File: src/rtl/pc_fetch_ctrl.sv
// Fetch PC generator with an in-order in-flight request queue.
// Each queued entry carries a kill bit so responses issued before a redirect come back stale.
module pc_fetch_ctrl #(
  parameter int unsigned     PC_W     = 32,
  parameter logic [PC_W-1:0] RESET_PC = '0,
  parameter int unsigned     INC      = 4,
  parameter int unsigned     DEPTH    = 4
) (
  input  logic                     clk,
  input  logic                     rst,
  input  logic                     stall,
  input  logic                     redirect_valid,
  input  logic [PC_W-1:0]          redirect_pc,
  output logic                     req_valid,
  output logic [PC_W-1:0]          req_pc,
  input  logic                     req_ready,
  input  logic                     resp_valid,
  output logic [PC_W-1:0]          resp_pc,
  output logic                     resp_stale,
  output logic [PC_W-1:0]          pc_out,
  output logic [$clog2(DEPTH):0]   inflight,
  output logic                     q_full,
  output logic                     q_empty,
  output logic                     err
);

  localparam int unsigned AW = $clog2(DEPTH);

  logic [PC_W-1:0]  r_pc;
  logic [PC_W-1:0]  r_q_pc [DEPTH];
  logic [DEPTH-1:0] r_kill;
  logic [AW-1:0]    r_wptr;
  logic [AW-1:0]    r_rptr;
  logic [AW:0]      r_cnt;
  logic             r_err;

  logic             w_full;
  logic             w_empty;
  logic             w_push;
  logic             w_pop;
  logic [DEPTH-1:0] w_occ;

  assign w_full  = (r_cnt == (AW+1)'(DEPTH));
  assign w_empty = (r_cnt == '0);
  assign w_push  = req_valid && req_ready;
  assign w_pop   = resp_valid && !w_empty;

  assign req_valid  = !stall && !redirect_valid && !w_full;
  assign req_pc     = r_pc;
  assign pc_out     = r_pc;
  assign inflight   = r_cnt;
  assign q_full     = w_full;
  assign q_empty    = w_empty;
  assign err        = r_err;
  assign resp_pc    = w_empty ? '0 : r_q_pc[r_rptr];
  assign resp_stale = w_empty ? 1'b0 : (r_kill[r_rptr] || redirect_valid);

  // Slot i is occupied when its distance from the head is below the occupancy count.
  always_comb begin
    w_occ = '0;
    for (int i = 0; i < DEPTH; i++) begin
      logic [AW-1:0] off;
      off      = AW'(i) - r_rptr;
      w_occ[i] = ({1'b0, off} < r_cnt);
    end
  end

  always_ff @(posedge clk or posedge rst) begin
    if (rst) begin
      r_pc <= RESET_PC;
    end else if (redirect_valid) begin
      r_pc <= redirect_pc;
    end else if (!stall && w_push) begin
      r_pc <= r_pc + PC_W'(INC);
    end
  end

  always_ff @(posedge clk or posedge rst) begin
    if (rst) begin
      for (int i = 0; i < DEPTH; i++) r_q_pc[i] <= '0;
      r_kill <= '0;
      r_wptr <= '0;
      r_rptr <= '0;
      r_cnt  <= '0;
      r_err  <= 1'b0;
    end else begin
      if (redirect_valid) begin
        for (int i = 0; i < DEPTH; i++) begin
          if (w_occ[i]) r_kill[i] <= 1'b1;
        end
      end
      // A push never coincides with a redirect, so the cleared kill bit cannot be overridden.
      if (w_push) begin
        r_q_pc[r_wptr] <= r_pc;
        r_kill[r_wptr] <= 1'b0;
        r_wptr         <= r_wptr + 1'b1;
      end
      if (w_pop) begin
        r_rptr <= r_rptr + 1'b1;
      end
      if (w_push && !w_pop) begin
        r_cnt <= r_cnt + 1'b1;
      end else if (!w_push && w_pop) begin
        r_cnt <= r_cnt - 1'b1;
      end
      if (resp_valid && w_empty) begin
        r_err <= 1'b1;
      end
    end
  end

endmodule

File: config.mk
export PLATFORM = ihp-sg13g2
export DESIGN_NAME = pc_fetch_ctrl
export DESIGN_NICKNAME = d
export VERILOG_FILES = /design/src/rtl/pc_fetch_ctrl.sv
export SDC_FILE = /design/constraint.sdc
export NUM_CORES = 1
export LEC_CHECK = 0
export BUFFER_PORTS_ARGS = -buffer_cell sg13g2_buf_2
export CAP_MARGIN = 20
export CORE_MARGIN = 22
export CORE_UTILIZATION = 44
export CTS_CLUSTER_SIZE = 5
export DETAILED_ROUTE_END_ITERATION = 7
export PLACE_DENSITY = 0.65
export REMOVE_ABC_BUFFERS = 1
export SLEW_MARGIN = 20
export SYNTH_ARGS = -nofsm -noshare
export SYNTH_HDL_FRONTEND = slang
export SYNTH_SLANG_ARGS = --single-unit
File: constraint.sdc
create_clock -name clk -period 4.61 [get_ports clk]
set_input_delay 0.2305 -clock clk [delete_from_list [all_inputs] [get_ports clk]]
set_output_delay 0.2305 -clock clk [all_outputs]
set_load 0.05 [all_outputs]
==> results of run 1 <==
==> where the power goes <==
part	internal, W	switching (W)	total, W
Sequential	0.00283	0.000245	0.00307
Combinational	0.000940	0.000984	0.00192
Clock	0.00104	0.000486	0.00152
==> registers in the layout, summed over array words and instances (netlist names) <==
name	cells
inflight	3
r_wptr	2
r_kill	4
err	1
r_q_pc	128
pc_out	32
r_rptr	2
==> placed cells by master, fill, tap and decap left out, drive strengths merged <==
| cell type | netlist | final |
|---|---|---|
| nand2b | 6 | 6 |
| mux4 | 33 | 33 |
| inv | 15 | 27 |
| nand3 | 13 | 13 |
| a21o | 2 | 2 |
| a21oi | 9 | 9 |
| o21ai | 34 | 34 |
| a22oi | 2 | 2 |
| or3 | 4 | 4 |
| xnor2 | 15 | 15 |
| nand4 | 21 | 21 |
| nand2 | 36 | 36 |
| or4 | 1 | 1 |
| a221oi | 1 | 1 |
| and2 | 5 | 5 |
| nor2 | 13 | 13 |
| mux2 | 136 | 136 |
| nor4 | 8 | 8 |
| or2 | 1 | 1 |
| dfrbpq | 172 | 172 |
| nor2b | 35 | 35 |
| buf | 106 | 292 |
| nor3 | 12 | 12 |
| and3 | 2 | 2 |
| nand3b | 2 | 2 |
| dlygate4sd3 | 0 | 1 |
| xor2 | 14 | 14 |
==> timing repair <==
| action | in CTS | in global routing |
|---|---|---|
| endpoints found under the setup margin | 0 | 0 |
| gates resized for setup | 0 | 0 |
| hold buffers | 0 | 1 |
| endpoints found under the hold margin | 0 | 1 |
==> worst max path at each step <==
stage	startpoint	to	slack, ns
after detailed placement	redirect_valid	r_q_pc[127]$_DFFE_PP0P_	2.59
after CTS	r_rptr[0]$_DFFE_PP0P_	resp_pc[27]	2.33
after floorplan	rst	err$_DFFE_PP0P_	1.25
after global routing	inflight[1]$_DFFE_PP0P_	resp_pc[14]	2.21
after global placement	redirect_valid	r_q_pc[96]$_DFFE_PP0P_	2.61
final	r_rptr[0]$_DFFE_PP0P_	resp_pc[27]	2.36
==> routing by layer <==
metal	vias up	part of all wire (%)
Metal3	118	43
Metal5	-	0
Metal2	2835	55
Metal4	0	2.5
Metal1	2974	-
==> layout make-up <==
cell class / instances / area (um^2) / area share [%]
clock buffers: 49 / 1500 / 8.26
clock inverters: 12 / 65.3 / 0.359
inverters: 15 / 81.6 / 0.449
multi-input cells: 405 / 6090 / 33.5
flip-flops and latches: 172 / 8430 / 46.3
repair buffers: 244 / 2040 / 11.2
==> cell families (layout without fill, tap and decap cells) <==
logic type / Yosys count / count (layout) / share of synthesized area [%]
and+or+nand+nor: 159 / 159 / 9.33
muxes: 169 / 169 / 23.5
buffers and inverters: 122 / 320 / 8.72
AOI/OAI and AO/OA: 48 / 48 / 2.84
xor gates and xnor gates: 29 / 29 / 2.65
DFF: 172 / 172 / 53.0
==> metrics by stage <==
step / power, W / std cells / cell area [um^2] / utilization (%) / setup WS, ns
2_1_floorplan: 0.00456 / 592 / 14600 / - / 1.25
3_3_place_gp: 0.00499 / 835 / 16600 / 46.4 / 2.61
3_5_place_dp: 0.00503 / 835 / 16600 / 46.4 / 2.59
4_1_cts: 0.00656 / 896 / 18200 / 50.7 / 2.33
5_1_grt: 0.00677 / 897 / 18200 / 50.8 / 2.21
6_report: 0.00652 / 897 / 18200 / 50.8 / 2.36
==> critical path, delay by kind of cell, from the launching register on <==
kind                   cells  cell delay (ns)
AND/OR/NAND/NOR            1             0.08
multiplexers               1             0.31
buffers and inverters      4             0.99
flip-flops                 1             0.26
==> impl_metrics.ini, run 1 <==
[grt]
grt_pass1_vias = 6422
use_metal4_pct = 0.233
metal3_usage_pct = 11.9
antenna_found_initial = 0
gr-usage-metal2_pct = 20.0
grt_usage_pct = 7.80
grt_max_degree = 17
busiest_layer = Metal2
grt_pass1_wl_um = 48800
overflow = 0

[synthesis]
yosys.cell_types.count = 36
yosys.area.top_type_share_pct = 53.0
yosys-top-cells-count = dfrbpq_1 (172), mux2_1 (132), buf_1 (55)
yosysMostFrequentCell = dfrbpq_1
synth_seq_cells = 172
seq_area_frac_synth_pct = 53.0
yosys_warnings = 1
synth_area_leaders = dfrbpq_1 (53%), mux2_1 (15%), mux4_1 (7.9%)
syn_area_um2 = 15900
synthFlopType = dfrbpq_1
synth_cells = 699
synth_top_cell_by_area = dfrbpq_1
syn_area_per_cell_um2 = 22.7

[floorplanning]
core_um2 = 35800
ios = 142
fp.dieH_um = 234
die-area_um2 = 54800
rows = 50
n_tap_cell = 0
die_w_um = 234
start_util_pct = 44.4

[min_path]
holdPathEnd = pc_out[4]$_DFFE_PP0P_
min_from = redirect_pc[4]
min_path_type = in2reg
min_path_cells = 3

[drt]
viasPerCell = 6.61
wire_per_inst_um = 35.9
num_vias = 5927
firstDrtPassIters = 4
wl_metal3_um = 13800
drc = 0
dr_wl_metal4_um = 813
initialDrtViolationCount = 307
wirelength_um = 32200
ant_nets = 0
wl_metal2_um = 17600

[place]
hpwlAfterDp_um = 24600
port_buffers = 141
globalplace.congestion = 0.534

[clock_network]
path_clk_slew_ns = 0.03
clock_path_buffers = 3
cts_made_buffers = 49
clock_latency_ns = 0.37
cts_tree = built
postCtsSetupRepairBufs = 0
htree_levels = 5
clock-sinks = 172
cts-root-buf = buf_8

[critical_path]
worstSetupStartpointType = flip-flop
cp.required_ns = 4.38
reg2regPathDepth = 6
worstSetupEndpointType = primary output
crit_chain = buf_1 > buf_1 > buf_1 > mux4_1 > nor2b_1 > buf_2
path_max_fanout = 8
regToRegStartpoint = inflight[1]$_DFFE_PP0P_
crit_slowest_cell = buf_1
r2r-end = r_q_pc[97]$_DFFE_PP0P_
crit_arrival_ns = 2.02
rrSetupSlack_ns = 2.63
path_class = reg2out
crit_path_max_incr_delay_ns = 0.33
cpMostUsedCell = buf_1

[sta]
drv_fanout = 1
finalSetupTns_ns = 0
fin_crit_ns = 2.25
setup_viol = 0
rsz0062_at_grt = no
hold_violations = 0
clock_skew_ns = 0.00490
worst_pin_slew_ns = 0.619
slew_headroom_pct = 75.3
whs_ns = 0.0230
finalCritPeriodShare_pct = 48.8
slew_viol_final = 0
max_freq_mhz = 445

[finish]
fillers = 1942
area_growth_pct = 14.5
drive_above_1_share_pct = 22.4
n_antenna_cell = 0
nets = 925

[power]
p_leak_nw = 1230
vdd_drop_max_v = 0.00703
power.density_nw_per_um2 = 358

[run_status]
status = complete, but fails checks
violations = max-fanout violations

[flow_run]
maxCapViolations = 0
No activity file was read; power rests on OpenSTA's default activity.
==> run 2, diff against run 1 <==
==> constraint.sdc (replaced) <==
create_clock -name clk -period 2.2 [get_ports clk]
set_input_delay 0.11 -clock clk [delete_from_list [all_inputs] [get_ports clk]]
set_output_delay 0.11 -clock clk [all_outputs]
set_load 0.05 [all_outputs]
==> impl_metrics.ini, run 2 (same netlist as run 1, synthesis figures left out) <==
[grt]
grt_pass1_wl_um = 48800
overflow = 0
antenna_found_initial = 0
grt_pass1_vias = 6525
grt_usage_pct = 7.77
grt_max_degree = 17

[floorplanning]
fp.dieH_um = 234
die-area_um2 = 54800
n_tap_cell = 0
die_w_um = 234
rows = 50
ios = 142
start_util_pct = 44.4
core_um2 = 35800

[finish]
drive_above_1_share_pct = 22.6
area_growth_pct = 18.3
largest-register = r_q_pc
final_common_cell = dfrbpq_1
largest_reg_flops = 128
n_antenna_cell = 0
nets = 964
final_cell_mix = dfrbpq_1 (172), buf_2 (150), mux2_1 (132)

[place]
hpwlAfterDp_um = 24600
dp_slack_ns = 0.353
globalplace.congestion = 0.531
port_buffers = 141

[critical_path]
cp_top_family = buffers and inverters
path_max_fanout = 8
worstSetupEndpointType = primary output
crit_path_max_incr_delay_ns = 0.44
path_class = reg2out
worstSetupStartpointType = flip-flop
crit_slowest_cell = buf_1
crit_arrival_ns = 1.75
crit_chain = buf_1 > mux4_1 > nor2b_1 > buf_2
cp.required_ns = 2.09
path_buf_inv = 2

[flow_run]
maxCapViolations = 0

[clock_network]
clock_latency_ns = 0.37
path_clk_slew_ns = 0.03
cts_made_buffers = 49
cts_tree = built
clock_path_buffers = 3
cts_hold_buf = 32
cts.repair.resized = 0
postCtsSetupRepairBufs = 0
cts-root-buf = buf_8
htree_levels = 5
clock-sinks = 172

[sta]
drv_fanout = 1
setup_viol = 0
worst_pin_slew_ns = 0.606
fin_crit_ns = 1.86
rsz0062_at_grt = no
finalCritPeriodShare_pct = 84.5
slew_headroom_pct = 75.8
max_freq_mhz = 538
setup_ws_ns = 0.342
clock_skew_ns = 0.00854
hold_violations = 0
finalSetupTns_ns = 0
slew_viol_final = 0

[drt]
drc = 0
ant_nets = 0
firstDrtPassIters = 4
wire_per_inst_um = 34.4
num_vias = 6012
viasPerCell = 6.42
wirelength_um = 32200
initialDrtViolationCount = 335

[power]
p_leak_nw = 1210
vdd_drop_max_v = 0.00797
power.density_nw_per_um2 = 730

[min_path]
min_path_type = in2reg

[run_status]
status = complete, but fails checks
violations = max-fanout violations
run 2: cell type report:
type / instances / area [um^2]
fill: 1891 / 17000
sequential: 172 / 8430
multi-input combinational: 405 / 6090
timing repair buffer: 283 / 2640
clock buffer: 49 / 1500
inverter: 15 / 81.6
clock inverter: 12 / 65.3
run 2: routing by layer:
layer / track usage (%) / vias up / wire [um]
Metal1: - / 3063 / -
Metal2: 20.0 / 2827 / 17800
Metal3: 11.9 / 120 / 13700
Metal4: 0.120 / 2 / 745
Metal5: 0 / - / 6
run 2: path summary, 6_finish.rpt:
check	startpoint	slack, ns	to	cells after the start
setup / recovery	r_rptr[1]$_DFFE_PP0P_	0.34	resp_pc[4]	4
hold / removal	redirect_pc[31]	0.04	pc_out[31]$_DFFE_PP0P_	4
setup reg to reg	inflight[1]$_DFFE_PP0P_	0.36	r_q_pc[10]$_DFFE_PP0P_	6
hold reg to reg	r_kill[2]$_DFF_PP0_	0.28	r_kill[2]$_DFF_PP0_	2
max in group asynchronous	rst	1.31	r_q_pc[58]$_DFFE_PP0P_	5
min in group asynchronous	rst	0.25	r_q_pc[73]$_DFFE_PP0P_	3
run 2: through the flow:
stage / area, um^2 / hold slack, ns / total power [W] / utilization, % / instances
floorplan: 14600 / 0.191 / 0.00955 / - / 592
global placement: 16700 / 0.274 / 0.0105 / 46.6 / 843
detailed placement: 16700 / 0.275 / 0.0106 / 46.6 / 843
CTS: 18800 / 0.0217 / 0.0138 / 52.5 / 936
global route: 18800 / 0.0245 / 0.0143 / 52.5 / 936
finish: 18800 / 0.0448 / 0.0137 / 52.5 / 936
run 2: power by group:
group	switching (W)	total, W	internal (W)
Sequential	0.000510	0.00644	0.00593
Clock	0.00102	0.00320	0.00217
Combinational	0.00207	0.00409	0.00202
Total	0.00360	0.0137	0.0101
run 2: worst min-delay path, cell delays in order:
cell	delay (ns)
buf_2	0.07
nand2_1	0.05
o21ai_1	0.05
mux2_1	0.11
==> run 3, diff against run 2 <==
--- a/config.mk
+++ b/config.mk
@@ -11,7 +11,7 @@
 export CORE_UTILIZATION = 44
 export CTS_CLUSTER_SIZE = 5
 export DETAILED_ROUTE_END_ITERATION = 7
-export PLACE_DENSITY = 0.65
+export PLACE_DENSITY = 0.68
 export REMOVE_ABC_BUFFERS = 1
 export SLEW_MARGIN = 20
 export SYNTH_ARGS = -nofsm -noshare
==> constraint.sdc (replaced) <==
create_clock -name clk -period 1.5 [get_ports clk]
set_input_delay 0.075 -clock clk [delete_from_list [all_inputs] [get_ports clk]]
set_output_delay 0.075 -clock clk [all_outputs]
set_load 0.05 [all_outputs]
==> impl_metrics.ini, run 3 (same netlist as run 1, synthesis figures left out) <==
[critical_path]
path_depth = 7
worstSetupEndpointType = flip-flop
path_buf_inv = 2
crit_path_max_incr_delay_ns = 0.23
crit_arrival_ns = 1.66
crit_slowest_cell = dfrbpq_1
cp_top_family = simple AND/OR/NAND/NOR gates
path_class = reg2reg
cp-startpoint = inflight[1]$_DFFE_PP0P_
path_max_fanout = 7
rrSetupSlack_ns = 0.08
crit_chain = nor2_2 > and2_1 > or2_1 > nor3_1 > buf_4 > buf_2 > mux2_1
regToRegStartpoint = inflight[1]$_DFFE_PP0P_
worstSetupStartpointType = flip-flop
cp.required_ns = 1.75
cp-endpoint = r_q_pc[119]$_DFFE_PP0P_
reg2regPathDepth = 7
r2r-end = r_q_pc[119]$_DFFE_PP0P_

[sta]
slew_headroom_pct = 87.1
clock_skew_ns = 0.00782
worst_pin_slew_ns = 0.324
setup_viol = 0
whs_ns = 0.122
max_freq_mhz = 706
fin_crit_ns = 1.42
hold_violations = 0
finalCritPeriodShare_pct = 94.5
drv_fanout = 1
slew_viol_final = 0

[min_path]
min_path_type = in2reg

[finish]
final_area_um2 = 19200
area_growth_pct = 20.9
drive_above_1_share_pct = 25.9
final_common_cell = buf_2
nets = 992
largest_reg_flops = 128
final_cell_mix = buf_2 (172), dfrbpq_1 (170), mux2_1 (132)
largest-register = r_q_pc
n_antenna_cell = 0

[drt]
num_vias = 5931
dr_wl_metal4_um = 454
viasPerCell = 6.15
wirelength_um = 32200
wl_metal2_um = 16900
ant_nets = 0
drc = 0
wire_per_inst_um = 33.4
initialDrtViolationCount = 259
firstDrtPassIters = 4
wl_metal3_um = 14800

[clock_network]
htree_levels = 5
postCtsSetupRepairBufs = 0
clock_path_buffers = 3
path_clk_slew_ns = 0.03
cts_tree = built
clock_latency_ns = 0.37
cts-root-buf = buf_8
clock-sinks = 172
cts_made_buffers = 49

[place]
port_buffers = 141
place_area_um2 = 17000
globalplace.congestion = 0.532
hpwlAfterDp_um = 24300

[floorplanning]
fp.dieH_um = 234
die-area_um2 = 54800
n_tap_cell = 0
core_um2 = 35800
start_util_pct = 44.4
rows = 50
die_w_um = 234
ios = 142

[grt]
grt_max_degree = 17
grt_usage_pct = 7.78
grt_pass1_wl_um = 48200
grt_pass1_vias = 6467
antenna_found_initial = 0
overflow = 0

[power]
p_leak_nw = 1190
vdd_drop_max_v = 0.0170
finalPower_w = 0.0203
power.density_nw_per_um2 = 1060

[flow_run]
maxCapViolations = 0

[run_status]
violations = max-fanout violations
status = complete, but fails checks
run 3: changes by cell type in the layout (fill, tap and decap cells not counted):
cell           before  now
and3_1              2    1
and3_2              0    1
buf_1              99   89
buf_2             150  172
buf_4               1    8
buf_8              34   39
dfrbpq_1          172  170
dfrbpq_2            0    2
dlygate4sd3_1      32   36
nor2b_1            35   34
nor2b_2             0    1
run 3: metal layers:
layer,global-route usage (%),share of wire [%]
Metal3,13.1,46
Metal4,0.0963,1.4
Metal2,18.5,53
Metal5,0,0.0031
run 3: power by group:
part | switching (W) | total (W) | internal, W
clock network | 0.00154 | 0.00473 | 0.00319
registers | 0.000688 | 0.00939 | 0.00870
logic | 0.00308 | 0.00621 | 0.00312
total | 0.00531 | 0.0203 | 0.0150
run 3: stage by stage:
step | util (%) | setup slack, ns | setup TNS (ns) | instances
final | 53.7 | 0.0830 | 0 | 964
after global routing | 53.7 | -0.00878 | -0.00878 | 964
after CTS | 53.5 | 0.00272 | 0 | 964
after detailed placement | 47.4 | 0.0914 | 0 | 867
after global placement | 47.4 | 0.137 | 0 | 867
after floorplan | - | -1.71 | -485.48 | 592
run 3: worst min path at each step:
stage / startpoint / depth (start not counted) / endpoint
after floorplan: redirect_valid / 1 / pc_out[10]$_DFFE_PP0P_
after global placement: redirect_pc[3] / 3 / pc_out[3]$_DFFE_PP0P_
after detailed placement: redirect_pc[7] / 3 / pc_out[7]$_DFFE_PP0P_
after CTS: stall / 6 / inflight[2]$_DFFE_PP0P_
after global routing: stall / 6 / inflight[2]$_DFFE_PP0P_
final: stall / 6 / inflight[2]$_DFFE_PP0P_
run 3: worst min-delay path, cell delays in order:
cell and delay, ns:
buf_2 0.06, nor2_1 0.05, nand2_2 0.08, nor3_1 0.06, a21oi_1 0.08, a221oi_1 0.04
run 3: repair_timing:
| action | in CTS | in global routing |
|---|---|---|
| hold buffers | 36 | 0 |
| pin swaps | 0 | 0 |
| setup endpoints to repair | 27 | 46 |
| endpoints found under the hold margin | 36 | 0 |
| resized for setup | 7 | 13 |
run 3: layout make-up:
type | instances | area [um^2]
fillers | 1885 | 16600
clock inverters | 12 | 65.3
flip-flops and latches | 172 | 8430
inverters | 15 | 81.6
clock buffers | 49 | 1500
multi-input cells | 405 | 6090
repair buffers | 311 | 3050
